[src/rtl/keypad_pkg.sv]
// keypad_pkg: command codes, FSM state encoding and key classification for keypad_entry.
package keypad_pkg;
  localparam logic [3:0] KEY_BKSP = 4'hA;
  localparam logic [3:0] KEY_CLR  = 4'hC;
  localparam logic [3:0] KEY_ENT  = 4'hE;

  typedef enum logic [1:0] {ARM, ENTRY, SUBMIT} state_t;

  function automatic logic is_digit(input logic [3:0] c);
    return c < 4'd10;
  endfunction
endpackage

[src/rtl/key_event_detect.sv]
// key_event_detect: synchronises the held decoder code and debounces changes into one-cycle key events.
module key_event_detect #(
  parameter int STABLE_CYCLES = 1_000_000
) (
  input  logic       clk,
  input  logic       rst_n,
  input  logic [3:0] i_key_code,
  input  logic       i_arm,
  output logic       o_event,
  output logic [3:0] o_value,
  output logic       o_armed
);
  localparam int CW = $clog2(STABLE_CYCLES + 1);

  logic [3:0]    r_sync1, r_code_s, r_cand, r_last;
  logic [CW-1:0] r_cnt;
  logic          w_live, w_stable;

  // While arming, the power-up code is absorbed into last even if it equals the reset value.
  assign w_live   = i_arm || (r_cand != r_last);
  assign w_stable = (r_code_s == r_cand) && (r_cnt == CW'(STABLE_CYCLES - 1));

  always_ff @(posedge clk or negedge rst_n) begin
    if (!rst_n) begin
      r_sync1  <= '0;
      r_code_s <= '0;
      r_cand   <= '0;
      r_last   <= '0;
      r_cnt    <= '0;
      o_event  <= 1'b0;
      o_value  <= '0;
      o_armed  <= 1'b0;
    end else begin
      r_sync1  <= i_key_code;
      r_code_s <= r_sync1;
      o_event  <= 1'b0;
      o_armed  <= 1'b0;
      if (r_code_s != r_cand) begin
        r_cand <= r_code_s;
        r_cnt  <= '0;
      end else if (w_stable && w_live) begin
        r_last  <= r_cand;
        r_cnt   <= '0;
        o_event <= !i_arm;
        o_armed <= i_arm;
        if (!i_arm) o_value <= r_cand;
      end else begin
        r_cnt <= w_live ? r_cnt + CW'(1) : '0;
      end
    end
  end
endmodule

[src/rtl/keypad_entry.sv]
// keypad_entry: turns debounced keypad events into a NUM_DIGITS-digit hand and offers it over valid/ready.
module keypad_entry
  import keypad_pkg::*;
#(
  parameter int STABLE_CYCLES = 1_000_000,
  parameter int NUM_DIGITS    = 4
) (
  input  logic                            clk,
  input  logic                            rst_n,
  input  logic [3:0]                      key_code,
  input  logic                            out_ready,
  output logic                            out_valid,
  output logic [4*NUM_DIGITS-1:0]         out_digits,
  output logic [$clog2(NUM_DIGITS+1)-1:0] digit_count,
  output logic                            key_event,
  output logic [3:0]                      key_value
);
  localparam int CW = $clog2(NUM_DIGITS + 1);

  state_t                  r_state, w_state_nxt;
  logic [4*NUM_DIGITS-1:0] r_slots, w_slots_nxt;
  logic [CW-1:0]           r_count, w_count_nxt;
  logic                    w_event, w_armed;
  logic [3:0]              w_value;

  key_event_detect #(.STABLE_CYCLES(STABLE_CYCLES)) u_detect (
    .clk       (clk),
    .rst_n     (rst_n),
    .i_key_code(key_code),
    .i_arm     (r_state == ARM),
    .o_event   (w_event),
    .o_value   (w_value),
    .o_armed   (w_armed)
  );

  assign key_event   = w_event;
  assign key_value   = w_value;
  assign out_valid   = r_state == SUBMIT;
  assign out_digits  = r_slots;
  assign digit_count = r_count;

  always_ff @(posedge clk or negedge rst_n) begin
    if (!rst_n) begin
      r_state <= ARM;
      r_slots <= '0;
      r_count <= '0;
    end else begin
      r_state <= w_state_nxt;
      r_slots <= w_slots_nxt;
      r_count <= w_count_nxt;
    end
  end

  always_comb begin
    w_state_nxt = r_state;
    w_slots_nxt = r_slots;
    w_count_nxt = r_count;
    case (r_state)
      ARM: w_state_nxt = w_armed ? ENTRY : ARM;
      ENTRY: if (w_event) begin
        if (is_digit(w_value)) begin
          if (r_count < CW'(NUM_DIGITS)) begin
            for (int i = 0; i < NUM_DIGITS; i++)
              if (CW'(i) == r_count) w_slots_nxt[4*i+:4] = w_value;
            w_count_nxt = r_count + CW'(1);
          end
        end else if (w_value == KEY_BKSP) begin
          if (r_count != '0) begin
            for (int i = 0; i < NUM_DIGITS; i++)
              if (CW'(i + 1) == r_count) w_slots_nxt[4*i+:4] = '0;
            w_count_nxt = r_count - CW'(1);
          end
        end else if (w_value == KEY_CLR) begin
          w_slots_nxt = '0;
          w_count_nxt = '0;
        end else if (w_value == KEY_ENT && r_count == CW'(NUM_DIGITS)) begin
          w_state_nxt = SUBMIT;
        end
      end
      // Events arriving here are deliberately not applied to the buffer.
      SUBMIT: if (out_ready) begin
        w_slots_nxt = '0;
        w_count_nxt = '0;
        w_state_nxt = ENTRY;
      end
      default: w_state_nxt = ARM;
    endcase
  end
endmodule
[config.mk]
export PLATFORM = ihp-sg13g2
export DESIGN_NAME = keypad_entry
export DESIGN_NICKNAME = d
export VERILOG_FILES = /design/src/rtl/keypad_pkg.sv /design/src/rtl/key_event_detect.sv /design/src/rtl/keypad_entry.sv
export SDC_FILE = /design/constraint.sdc
export NUM_CORES = 1
export LEC_CHECK = 0
export BUFFER_PORTS_ARGS = -buffer_cell sg13g2_buf_2
export CAP_MARGIN = 20
export CORE_MARGIN = 24
export CORE_UTILIZATION = 25
export DETAILED_ROUTE_END_ITERATION = 7
export SLEW_MARGIN = 0
export SYNTH_ARGS = -nofsm -noshare
export SYNTH_HDL_FRONTEND = slang
export SYNTH_SLANG_ARGS = --single-unit
export TNS_END_PERCENT = 30
[constraint.sdc]
create_clock -name clk -period 1.45 [get_ports clk]
set_input_delay 0.2175 -clock clk [delete_from_list [all_inputs] [get_ports clk]]
set_output_delay 0.2175 -clock clk [all_outputs]
set_load 0.02 [all_outputs]
[ihp-sg13g2_excerpts/config.mk]
# Some lines of ihp-sg13g2/config.mk
# The design's config.mk overrides what is set with ?=.
export DONT_USE_CELLS += \
sg13g2_lgcp_1 \
sg13g2_sighold \
sg13g2_slgcp_1 \
sg13g2_dfrbp_2
export IO_PLACER_V ?= Metal2
export IO_PLACER_H ?= Metal3
export CORE_MARGIN ?= 17.5
export PLACE_DENSITY ?= 0.65
export MIN_ROUTING_LAYER    ?= Metal2
export MAX_ROUTING_LAYER    ?= Metal5
[ihp-sg13g2_excerpts/tech.lef]
# Some lines of ihp-sg13g2/lef/sg13g2_tech.lef
LAYER Metal2
  TYPE ROUTING ;
  DIRECTION VERTICAL ;
  PITCH 0.48 ;
  WIDTH 0.20 ;
END Metal2
LAYER Metal3
  TYPE ROUTING ;
  DIRECTION HORIZONTAL ;
  PITCH 0.42 ;
  WIDTH 0.20 ;
END Metal3
LAYER Metal4
  TYPE ROUTING ;
  DIRECTION VERTICAL ;
  PITCH 0.48 ;
  WIDTH 0.20 ;
END Metal4
LAYER Metal5
  TYPE ROUTING ;
  DIRECTION HORIZONTAL ;
  PITCH 0.42 ;
  WIDTH 0.20 ;
END Metal5
# Some lines of ihp-sg13g2/lef/sg13g2_stdcell.lef
SITE CoreSite
  CLASS CORE ;
  SIZE 0.48 BY 3.78 ;
END CoreSite
[ihp-sg13g2_excerpts/setRC.tcl]
# Some lines of ihp-sg13g2/setRC.tcl
# kohm/um and pF/um, for estimates until the routed wires are extracted.
set_layer_rc -layer Metal2 -resistance 2.53519E-03 -capacitance 1.69121E-04
set_layer_rc -layer Metal3 -resistance 1.54329E-03 -capacitance 1.82832E-04
set_layer_rc -layer Metal4 -resistance 6.31424E-04 -capacitance 1.66454E-04
set_layer_rc -layer Metal5 -resistance 6.84051E-04 -capacitance 8.57431E-05
set_wire_rc -signal -resistance 2.07259E-03 -capacitance 1.73072E-04
set_wire_rc -clock -resistance 2.48603E-03 -capacitance 1.44812E-04
[ihp-sg13g2_excerpts/cells.lib]
/* An excerpt, not the whole library; the values are those that the flow read. It holds, for a
   selection of cell families, the type with the most total area after synthesis of run 1. It also
   covers part of the worst setup path after synthesis of run 1. Some of that path's arcs have their
   delay table, in full. Where several tables fit an arc's edges, the slowest sets its delay; tables
   that set no delay on this path are left out. Everything else is left out. */
/* ihp-sg13g2/lib/sg13g2_stdcell_typ_1p20V_25C.lib */
library (sg13g2_stdcell_typ_1p20V_25C) {
  delay_model : table_lookup;
  capacitive_load_unit (1,pf);
  leakage_power_unit : "1pW";
  time_unit : "1ns";
  voltage_unit : "1V";
  nom_temperature : 25;
  nom_voltage : 1.2;
  operating_conditions (sg13g2_stdcell_typ_1p20V_25C) {
    process : 1;
    temperature : 25;
    voltage : 1.2;
  }
  lu_table_template (TIMING_DELAY_7x7ds1) {
    variable_1 : input_net_transition;
    variable_2 : total_output_net_capacitance;
  }
  cell (sg13g2_dfrbpq_1) {
    area : 48.9888;
    cell_leakage_power : 510.516;
    pin (Q) {
      direction : "output";
      function : "IQ";
      timing () {
        related_pin : "CLK";
        timing_sense : non_unate;
        timing_type : rising_edge;
        cell_rise (TIMING_DELAY_7x7ds1) {
          index_1 ("0.0186, 0.0966, 0.174, 0.3294, 0.6408, 1.263, 2.5074");
          index_2 ("0.001, 0.0234, 0.039, 0.0648, 0.108, 0.18, 0.3");
          values ( \
            "0.156312, 0.221556, 0.264872, 0.336742, 0.456284, 0.655461, 0.98727", \
            "0.193883, 0.259702, 0.303134, 0.374646, 0.494267, 0.693571, 1.02603", \
            "0.219552, 0.28525, 0.328671, 0.400172, 0.519756, 0.718981, 1.05283", \
            "0.258003, 0.323679, 0.367198, 0.438686, 0.558207, 0.75734, 1.0894", \
            "0.313349, 0.378983, 0.422406, 0.494019, 0.613563, 0.812697, 1.14462", \
            "0.389671, 0.455303, 0.498808, 0.570266, 0.689911, 0.889149, 1.22102", \
            "0.492522, 0.55849, 0.601935, 0.673454, 0.793027, 0.992345, 1.32417" \
          );
        }
      }
    }
    pin (CLK) {
      direction : "input";
      capacitance : 0.00276968;
    }
    pin (D) {
      direction : "input";
      capacitance : 0.00141962;
    }
    pin (RESET_B) {
      direction : "input";
      capacitance : 0.00508666;
    }
    ff (IQ,IQN) {
      clear : "RESET_B'";
      clocked_on : "CLK";
      next_state : "D";
    }
  }
  cell (sg13g2_mux2_1) {
    area : 18.144;
    cell_leakage_power : 246.339;
    pin (X) {
      direction : "output";
      function : "(!S*A0)+(S*A1)";
      timing () {
        related_pin : "S";
        timing_sense : negative_unate;
        timing_type : combinational;
        when : "(A0 * !A1)";
        cell_rise (TIMING_DELAY_7x7ds1) {
          index_1 ("0.0186, 0.0966, 0.174, 0.3294, 0.6408, 1.263, 2.5074");
          index_2 ("0.001, 0.0234, 0.039, 0.0648, 0.108, 0.18, 0.3");
          values ( \
            "0.115562, 0.184804, 0.228487, 0.300162, 0.420002, 0.619189, 0.950864", \
            "0.148863, 0.218209, 0.261906, 0.333675, 0.453421, 0.652689, 0.984593", \
            "0.169573, 0.238893, 0.282511, 0.354227, 0.473924, 0.673092, 1.00505", \
            "0.198968, 0.268352, 0.312032, 0.383808, 0.503451, 0.702602, 1.03451", \
            "0.239616, 0.309238, 0.352924, 0.424786, 0.544443, 0.743686, 1.07545", \
            "0.291374, 0.361519, 0.405289, 0.477068, 0.596893, 0.796155, 1.12786", \
            "0.354329, 0.426147, 0.46997, 0.541779, 0.661602, 0.861093, 1.19323" \
          );
        }
      }
    }
    pin (A0) {
      direction : "input";
      capacitance : 0.00278055;
    }
    pin (A1) {
      direction : "input";
      capacitance : 0.00288461;
    }
    pin (S) {
      direction : "input";
      capacitance : 0.00505031;
    }
  }
  cell (sg13g2_nor2_1) {
    area : 7.2576;
    cell_leakage_power : 82.9235;
    pin (Y) {
      direction : "output";
      function : "!(A+B)";
    }
    pin (A) {
      direction : "input";
      capacitance : 0.00304068;
    }
    pin (B) {
      direction : "input";
      capacitance : 0.00291906;
    }
  }
  cell (sg13g2_o21ai_1) {
    area : 9.072;
    pin (Y) {
      direction : "output";
      function : "!((A1+A2)*B1)";
      timing () {
        related_pin : "A1";
        timing_sense : negative_unate;
        timing_type : combinational;
        cell_rise (TIMING_DELAY_7x7ds1) {
          index_1 ("0.0186, 0.0966, 0.174, 0.3294, 0.6408, 1.263, 2.5074");
          index_2 ("0.001, 0.0234, 0.039, 0.0648, 0.108, 0.18, 0.3");
          values ( \
            "0.0668415, 0.223627, 0.330984, 0.508018, 0.804765, 1.29807, 2.12143", \
            "0.0953483, 0.256032, 0.363672, 0.540956, 0.837477, 1.33134, 2.15476", \
            "0.113884, 0.283765, 0.391799, 0.569293, 0.86581, 1.36012, 2.18272", \
            "0.14018, 0.334521, 0.447091, 0.626565, 0.923634, 1.41808, 2.24234", \
            "0.177062, 0.419033, 0.545726, 0.737104, 1.04045, 1.5361, 2.35958", \
            "0.230108, 0.545586, 0.69841, 0.92049, 1.25197, 1.76604, 2.59242", \
            "0.311662, 0.729801, 0.929623, 1.20332, 1.59581, 2.17108, 3.04503" \
          );
        }
      }
    }
    pin (A1) {
      direction : "input";
      capacitance : 0.00337155;
    }
    pin (A2) {
      direction : "input";
      capacitance : 0.0033406;
    }
    pin (B1) {
      direction : "input";
      capacitance : 0.00320963;
    }
  }
}
# Cells and area after synthesis of run 1, for the excerpt's cell types
[synth_cell_usage]
columns = ["lib_cell", "count", "area_um2"]
rows = [
  ["dfrbpq_1", 63, 3086.3],
  ["mux2_1", 25, 453.6],
  ["nor2_1", 31, 225.0],
  ["o21ai_1", 11, 99.8],
  ["other types (24)", 148, 1527.6],
  ["all cells", 278, 5392.3],
]

# Worst setup path after synthesis of run 1, arc by arc
# Ideal clock, no wire load.
[synth_launch]
kind = "flip-flop to flip-flop"
launch_clock_arrival_ns = 0.0000
[synth_path_arcs]
columns = ["lib_cell", "pins", "edges", "input_slew_ns", "load_pF", "arc_delay_ns", "out_arrival_ns"]
rows = [
  ["dfrbpq_1", "CLK -> Q", "rise -> rise", 0.0000, 0.0406, 0.2602, 0.2602],
  ["nor2b_1", "B_N -> Y", "rise -> rise", 0.1720, 0.0175, 0.2236, 0.4838],
  ["nand3_1", "C -> Y", "rise -> fall", 0.1686, 0.0155, 0.1954, 0.6792],
  ["o21ai_1", "A1 -> Y", "fall -> rise", 0.1650, 0.0030, 0.1267, 0.8059],
  ["a21oi_1", "A1 -> Y", "rise -> fall", 0.0803, 0.0200, 0.1516, 0.9575],
  ["mux2_1", "S -> X", "fall -> rise", 0.1368, 0.0014, 0.1609, 1.1184],
]
[synth_capture]
t_arrival_ns = 1.1184
t_required_ns = 1.3309
setup_slack_ns = 0.2125

==> qor.yml, run 1 <==
status: "finished, violations left"
violations: "fanout limit"
syn_area_per_cell_sq_um: 19.40
ios: 32
cp-start-kind: "flop"
crit_type: "reg2reg"
synthTopCellsByArea: "dfrbpq_1, mux2_1, nor2_1, xnor2_1, xor2_1"
cts.path.max_buffers: 2
drtIter0Drc: 84
rows: 38
power_leakage_nw: 942.0
grt_pass1_wl_mm: 14.84
synthTopCellsByCount: "dfrbpq_1, nor2_1, mux2_1"
wire_per_inst_microns: 25.88
ys_ff_latch: 63
ys_types: 28
grt_max_degree: 17
drcViolationCount: 0
setup_viol: 0
synth_top_cell_by_area: "dfrbpq_1"
fin_ws_ns: 0.1136
grt_use_total_pct: 3.404
yosysWarnings: 1
drtPass1Iterations: 4
path_max_fanout: 7
critPathRequiredTime_ns: 1.62
clk_latency_ns: 0.29
post-route-period-util_pct: 92.16
period_minus_slack_ns: 1.336
place_congestion: 0.4899
first_global_vias: 2297
syn2layout_area_growth_pct: 22.64
dp_cells: 324
synth_most_common_cell: "dfrbpq_1"
die_h_microns: 194.9
syn-num-nets: 285
crit_arrival_ns: 1.51
wirelength_mm: 9.007
synth_top_area_share_pct: 57.23
overflow: 0
start_util_pct: 25.64
pre_cts_ws_ns: 0.05809
synth_cells: 278
clkTransAtPathRegs_ns: 0.03
antenna_found_initial: 0
total_power_mw: 4.670
dpl.hpwl_mm: 7.118
clock_skew_ns: 0.006018
fin_util_pct: 31.45
p_per_area_nw_per_um2: 706.1
final-hold-violation-count: 0
dieArea_sq_um: 37970
clock-root-buffer: "buf_8"
max_freq_mhz: 748.3
max-slew-margin-rel_pct: 88.98
final_net_count: 356
die_width_microns: 194.9
min_path_type: "in2async"
diodes: 0
vdd_drop_max_uv: 8867
fin_tns_setup_ns: 0
ant_nets: 0
cts_buffers: 17
drv_fanout: 1
maxCapViolCount: 0
cp-end-kind: "flop"
finalNonFillerCells: 348
h-tree-depth: 4
netlist_area_sq_um: 5392
yosysSeqAreaShare_pct: 57.23
vias: 2187
report.final.slew_viol_count: 0
drive_above_1_share_pct: 16.09
io_buffers: 31
routed_via_density: 6.284
tightest_slew_ns: 0.2764
cts_sinks: 63
coreArea_sq_um: 21030
cts_tree: "built"
rsz0062_at_grt: "false"
synth_flop_cell: "dfrbpq_1"
n_tap_cell: 0
flip-flops by register name, indices dropped and copies added (netlist names):
name               flops
digit_count            3
u_detect.r_code_s      4
u_detect.o_value       4
u_detect.r_sync1       4
u_detect.r_cnt        20
u_detect.r_cand        4
out_digits            16
r_state                2
u_detect.o_armed       1
u_detect.r_last        4
u_detect.o_event       1
report_power, final:
part / internal [mW] / total (mW) / switching, mW
Sequential: 2.35 / 2.36 / 0.00900
Clock: 1.65 / 2.25 / 0.601
Combinational: 0.0243 / 0.0593 / 0.0349
metal layers:
layer	vias up	GRT usage, %	routed length (microns)
Metal2	982	8.501	4853
Metal1	1167	-	-
Metal4	0	0	183
Metal5	-	0	0
Metal3	38	5.440	3970
worst paths after layout:
| kind | start | to | slack [ns] | depth (start not counted) |
|---|---|---|---|---|
| max | r_state[0] | out_digits[12] | 0.11 | 5 |
| max reg2reg | r_state[0] | out_digits[12] | 0.11 | 5 |
| min | rst_n | u_detect.r_code_s[1] | 0.13 | 1 |
| min in group clk | out_ready | r_state[1] | 0.16 | 4 |
| min reg2reg | u_detect.r_sync1[1] | u_detect.r_code_s[1] | 0.19 | 0 |
| max in group asynchronous | rst_n | out_digits[4] | 0.89 | 3 |
critical path, stage by stage (launching register included):
cell	delay, ns
dfrbpq_1	0.21
nor2b_1	0.24
nand2_1	0.25
o21ai_1	0.14
a21oi_1	0.20
mux2_1	0.18
layout by cell type (no fill, tap or decap), drive strengths merged:
cell type | Yosys | layout
o21ai | 11 | 11
nand2 | 16 | 16
nor3 | 9 | 9
nand2b | 6 | 6
nor4 | 7 | 7
or2 | 1 | 1
nor2b | 8 | 8
nand3 | 12 | 12
a21o | 2 | 2
nor2 | 31 | 31
mux2 | 25 | 25
xor2 | 12 | 12
dlygate4sd3 | 0 | 4
nand3b | 1 | 1
a221oi | 3 | 3
a22oi | 2 | 2
or3 | 1 | 1
xnor2 | 12 | 12
inv | 10 | 11
dfrbpq | 63 | 63
a21oi | 8 | 8
nand4 | 12 | 12
buf | 12 | 77
and4 | 4 | 4
and3 | 5 | 5
and2 | 5 | 5
through the flow:
step,cell area [sq um],hold WS [ns]
after floorplan,5392,0.1836
after global placement,5770,0.1863
after detailed placement,5770,0.1842
after CTS,6525,0.00007971
after global routing,6613,0.1176
final,6613,0.1279
logic make-up (layout without fill, tap and decap cells):
| group | count (synthesis) | in the layout | synth area share, % |
|---|---|---|---|
| compound gates | 26 | 26 | 4.878 |
| xor+xnor | 24 | 24 | 6.460 |
| buf+inv | 22 | 92 | 2.961 |
| simple gates | 118 | 118 | 20.05 |
| mux | 25 | 25 | 8.412 |
| flops | 63 | 63 | 57.23 |
cell type report:
cell class,count,area (sq um)
clock buffers,17,749.3
fillers,1359,14420
flip-flops and latches,63,3086
clock inverters,1,5.443
multi-input cells,193,2152
repair buffers,64,564.3
inverters,10,56.25
timing repair:
item	CTS	global route
resized for setup	0	2
hold endpoints to repair	0	4
setup endpoints to repair	0	16
hold buffers	0	4
setup buffers	0	2
No activity file was read; power rests on OpenSTA's default activity.
==> run 2: changes to the inputs <==
- CORE_ASPECT_RATIO: default -> 1.2
==> qor.yml, run 2 (synthesis gave the netlist of run 1 again) <==
max-slew-margin-rel_pct: 89.45
place_congestion: 0.5120
die_width_microns: 182.1
grt_use_total_pct: 3.466
cts.path.max_buffers: 2
pwr-share-clk_pct: 48.3
finalNonFillerCells: 348
grt_use_metal2_pct: 8.405
switchingPower_mw: 0.6533
clock-root-buffer: "buf_8"
drive_above_1_share_pct: 15.23
reg2reg_depth: 5
max_freq_mhz: 727.8
slowest_delay_ns: 0.26
crit_family: "simple AND/OR/NAND/NOR gates"
crit_chain: "nor2b_1 > nand3_1 > o21ai_1 > a21oi_1 > mux2_1"
tightest_slew_ns: 0.2646
swShare_pct: 13.98
grt_pass1_wl_mm: 14.99
setup_viol: 0
layout_common_cells: "dfrbpq_1, buf_1, nor2_1, buf_2, mux2_1"
critPathRequiredTime_ns: 1.62
io_buffers: 31
path_max_fanout: 7
wirelength_mm: 9.148
status: "finished, violations left"
clkTransAtPathRegs_ns: 0.03
ant_nets: 0
crit_arrival_ns: 1.55
cp-end-kind: "flop"
wire_per_inst_microns: 26.29
dieArea_sq_um: 38030
vdd_drop_max_uv: 6089
largest-register: "u_detect.r_cnt"
power.internal_mw: 4.020
routed_via_density: 6.339
r2r_setup_slack_ns: 0.08
vias: 2206
rsz0062_at_grt: "true"
slowest_stage: "nand3_1"
gr-usage-metal4_pct: 0
cts_sinks: 63
cts_buffers: 17
final_net_count: 356
whs_path_depth: 1
drcViolationCount: 0
rows: 41
p_per_area_nw_per_um2: 709.9
worst-path-buf-inv: 0
combPwrFrac_pct: 1.2
crit_type: "reg2reg"
overflow: 0
drtPass1Iterations: 4
power_leakage_nw: 925.1
min_path_type: "in2reg"
r2r-start: "u_detect.o_value[2]"
n_tap_cell: 0
h-tree-depth: 4
cp-start-kind: "flop"
grt-busiest-layer: "Metal2"
hp-start: "key_code[0]"
period_minus_slack_ns: 1.374
dp_cells: 329
start_util_pct: 25.98
grt_max_degree: 17
whs_ns: 0.01775
final_common_cell: "dfrbpq_1"
violations: "fanout limit"
maxCapViolCount: 0
antenna_found_initial: 0
ios: 32
clk_latency_ns: 0.29
diodes: 0
clock_skew_ns: 0.006042
syn2layout_area_growth_pct: 22.11
post-route-period-util_pct: 94.76
dpl.hpwl_mm: 7.098
die_h_microns: 208.9
coreArea_sq_um: 20750
drv_fanout: 1
first_global_vias: 2279
grt.metal3_usage_pct: 5.723
drtIter0Drc: 103
largest_reg_flops: 20
r2r-end: "out_digits[2]"
report.final.slew_viol_count: 0
final-hold-violation-count: 0
p_seq_share_pct: 50.5
min_delay_worst_endpoint: "u_detect.r_sync1[0]"
cts_tree: "built"
-- run 2: per-stage QoR --
stage | setup WS (ns) | setup TNS [ns] | area, sq um | power [mW] | utilization (%)
2_1_floorplan | 0.2125 | 0 | 5392 | 2.395 | -
3_3_place_gp | 0.05047 | 0 | 5802 | 2.432 | 27.96
3_5_place_dp | 0.01628 | 0 | 5802 | 2.435 | 27.96
4_1_cts | 0.04826 | 0 | 6563 | 4.714 | 31.62
5_1_grt | -0.02833 | -0.2027 | 6584 | 4.801 | 31.72
6_report | 0.07603 | 0 | 6584 | 4.674 | 31.72
-- run 2: worst register-to-register path, stage by stage, from the launching register on --
cell      delay (ns)
dfrbpq_1        0.24
nor2b_1         0.24
nand3_1         0.26
o21ai_1         0.15
a21oi_1         0.20
mux2_1          0.18
-- run 2: final cells by class --
cell class | instances | area [sq um]
fillers | 1343 | 14170
multi-input cells | 193 | 2157
flip-flops and latches | 63 | 3086
clock buffers | 17 | 749.3
inverters | 10 | 56.25
clock inverters | 1 | 5.443
repair buffers | 64 | 529.8
-- run 2: how the worst max path moves through the flow --
stage | from | endpoint | slack, ns | cells after the start
final | u_detect.o_value[2] | out_digits[2] | 0.08 | 5
after floorplan | u_detect.o_value[1] | out_digits[3] | 0.21 | 5
after CTS | r_state[1] | out_digits[6] | 0.05 | 6
after detailed placement | r_state[1] | out_digits[15] | 0.02 | 6
after global placement | r_state[1] | out_digits[13] | 0.05 | 6
after global routing | r_state[0] | out_digits[2] | -0.03 | 5
-- run 2: power by group through the flow --
stage | registers, mW | logic (mW) | clock network [mW]
6_report | 2.36 | 0.0566 | 2.26
3_3_place_gp | 2.38 | 0.0546 | 0
3_5_place_dp | 2.38 | 0.0565 | 0
4_1_cts | 2.36 | 0.0569 | 2.30
5_1_grt | 2.36 | 0.0645 | 2.38
2_1_floorplan | 2.38 | 0.0170 | 0
-- run 2: repair_timing --
item,in CTS,in global routing
gates resized for setup,1,1
hold buffers,0,1
setup buffers,0,0
hold endpoints to repair,0,1
setup endpoints to repair,1,12
pin swaps,0,0
-- run 2: routing by layer --
| layer | wire (microns) | vias up |
|---|---|---|
| Metal4 | 198 | 0 |
| Metal3 | 4223 | 48 |
| Metal1 | - | 1165 |
| Metal2 | 4726 | 993 |
| Metal5 | 0 | - |
==> run 3: changes to the inputs <==
- CORE_UTILIZATION: 25 -> 45
- PLACE_DENSITY: default -> 0.65
==> qor.yml, run 3 (synthesis gave the netlist of run 1 again) <==
crit_family: "compound AO/OA/AOI/OAI gates"
final_net_count: 359
cp-start-kind: "flop"
crit_arrival_ns: 1.52
post-route-period-util_pct: 90.44
period_minus_slack_ns: 1.311
wire_per_inst_microns: 24.19
drcViolationCount: 0
largest-register: "u_detect.r_cnt"
die_width_microns: 147.9
fin_tns_setup_ns: 0
layout_common_cells: "dfrbpq_1, buf_2, nor2_1"
pwr-share-clk_pct: 34.7
cts.path.max_buffers: 2
cts_tree: "built"
p_per_area_nw_per_um2: 590.8
start_util_pct: 46.09
slowest_delay_ns: 0.25
routed_via_density: 6.009
cp-end-kind: "flop"
max-slew-margin-rel_pct: 89.87
rows: 31
setup_viol: 0
ant_nets: 0
drtIter0Drc: 129
vias: 2109
clock_skew_ns: 0.003084
overflow: 0
clkTransAtPathRegs_ns: 0.03
grt_pass1_wl_mm: 13.82
io_buffers: 31
syn2layout_area_growth_pct: 16.29
crit_chain: "o21ai_1 > nand2_1 > o21ai_1 > a21o_1 > mux2_1"
nFillCells: 639
wirelength_mm: 8.492
clk_latency_ns: 0.33
cts_sinks: 63
antenna_found_initial: 0
rsz0062_at_grt: "false"
n_tap_cell: 0
dieArea_sq_um: 24840
first_global_vias: 2158
maxCapViolCount: 0
final-hold-violation-count: 0
cts_buffers: 17
ios: 32
drive_above_1_share_pct: 15.38
place_congestion: 0.5122
vdd_drop_max_uv: 4130
grt_max_degree: 17
worst-path-buf-inv: 0
status: "finished, violations left"
tightest_slew_ns: 0.2541
power_leakage_nw: 372.9
grt_use_total_pct: 5.000
switchingPower_mw: 0.4995
combPwrFrac_pct: 1.7
max_freq_mhz: 762.6
swShare_pct: 13.48
worst_path_most_repeated_cell: "o21ai_1"
slowest_stage: "dfrbpq_1"
drtPass1Iterations: 4
min_path_type: "in2async"
drv_fanout: 1
fin_ws_ns: 0.1386
dpl.hpwl_mm: 6.590
coreArea_sq_um: 11700
critPathRequiredTime_ns: 1.66
clock-root-buffer: "buf_4"
p_seq_share_pct: 63.6
final_common_cell: "dfrbpq_1"
path_max_fanout: 8
violations: "fanout limit"
die_h_microns: 167.9
pre_cts_ws_ns: 0.1570
h-tree-depth: 4
largest_reg_flops: 20
crit_type: "reg2reg"
cts_setup_buffers: 0
report.final.slew_viol_count: 0
diodes: 0
power.internal_mw: 3.205
-- run 3: cell types whose count changed in the layout (fill, tap and decap cells not counted) --
cell	delta
buf_8	+15
buf_1	-3
a21oi_1	+1
a21oi_2	-1
nand2b_2	-1
buf_16	-16
dlygate4sd3_1	+3
buf_2	+3
buf_4	+1
nand2b_1	+1
-- run 3: layout make-up --
cell class | count | area (sq um) | area share [%]
clock buffer | 17 | 391.9 | 6.250
clock inverter | 1 | 5.443 | 0.08681
inverter | 10 | 56.25 | 0.8970
multi-input combinational | 193 | 2146 | 34.23
sequential | 63 | 3086 | 49.22
timing repair buffer | 67 | 584.2 | 9.317
-- run 3: per-stage QoR --
step	cell area [sq um]	cells	hold slack [ns]	power, mW	util (%)
final	6271	351	0.1195	3.704	53.60
after global routing	6271	351	0.1056	3.827	53.60
after CTS	6271	351	0.1120	3.741	53.60
after detailed placement	5808	329	0.1842	2.435	49.64
after global placement	5808	329	0.1848	2.433	49.64
after floorplan	5392	278	0.1836	2.395	-
-- run 3: routing by layer --
metal | up-vias | wire length, microns | track usage (%)
Metal5 | - | 0 | 0
Metal4 | 0 | 207 | 0
Metal3 | 44 | 3598 | 7.401
Metal2 | 904 | 4685 | 13.24
Metal1 | 1161 | - | -
-- run 3: final timing paths --
path                                        endpoint                start  cells after the start  slack [ns]
max in group asynchronous             digit_count[0]                rst_n                      3        0.89
worst max-delay path                   out_digits[8]  u_detect.o_value[1]                      5        0.14
worst min-delay path              u_detect.r_cnt[15]                rst_n                      1        0.12
min in group clk                          r_state[1]            out_ready                      4        0.12
worst min register to register  u_detect.r_code_s[1]  u_detect.r_sync1[1]                      0        0.19
worst max register to register         out_digits[8]  u_detect.o_value[1]                      5        0.14
-- run 3: power by group through the flow --
stage                     Sequential (mW)  Clock [mW]  Combinational [mW]
after floorplan                      2.38           0              0.0170
after detailed placement             2.38           0              0.0563
after global routing                 2.36        1.40              0.0694
after global placement               2.38           0              0.0554
final                                2.36        1.29              0.0613
after CTS                            2.36        1.32              0.0631
-- run 3: repair_timing --
action,in CTS,in global routing
resized for setup,0,0
hold buffers,4,0
endpoints found under the setup margin,0,0
endpoints found under the hold margin,4,0
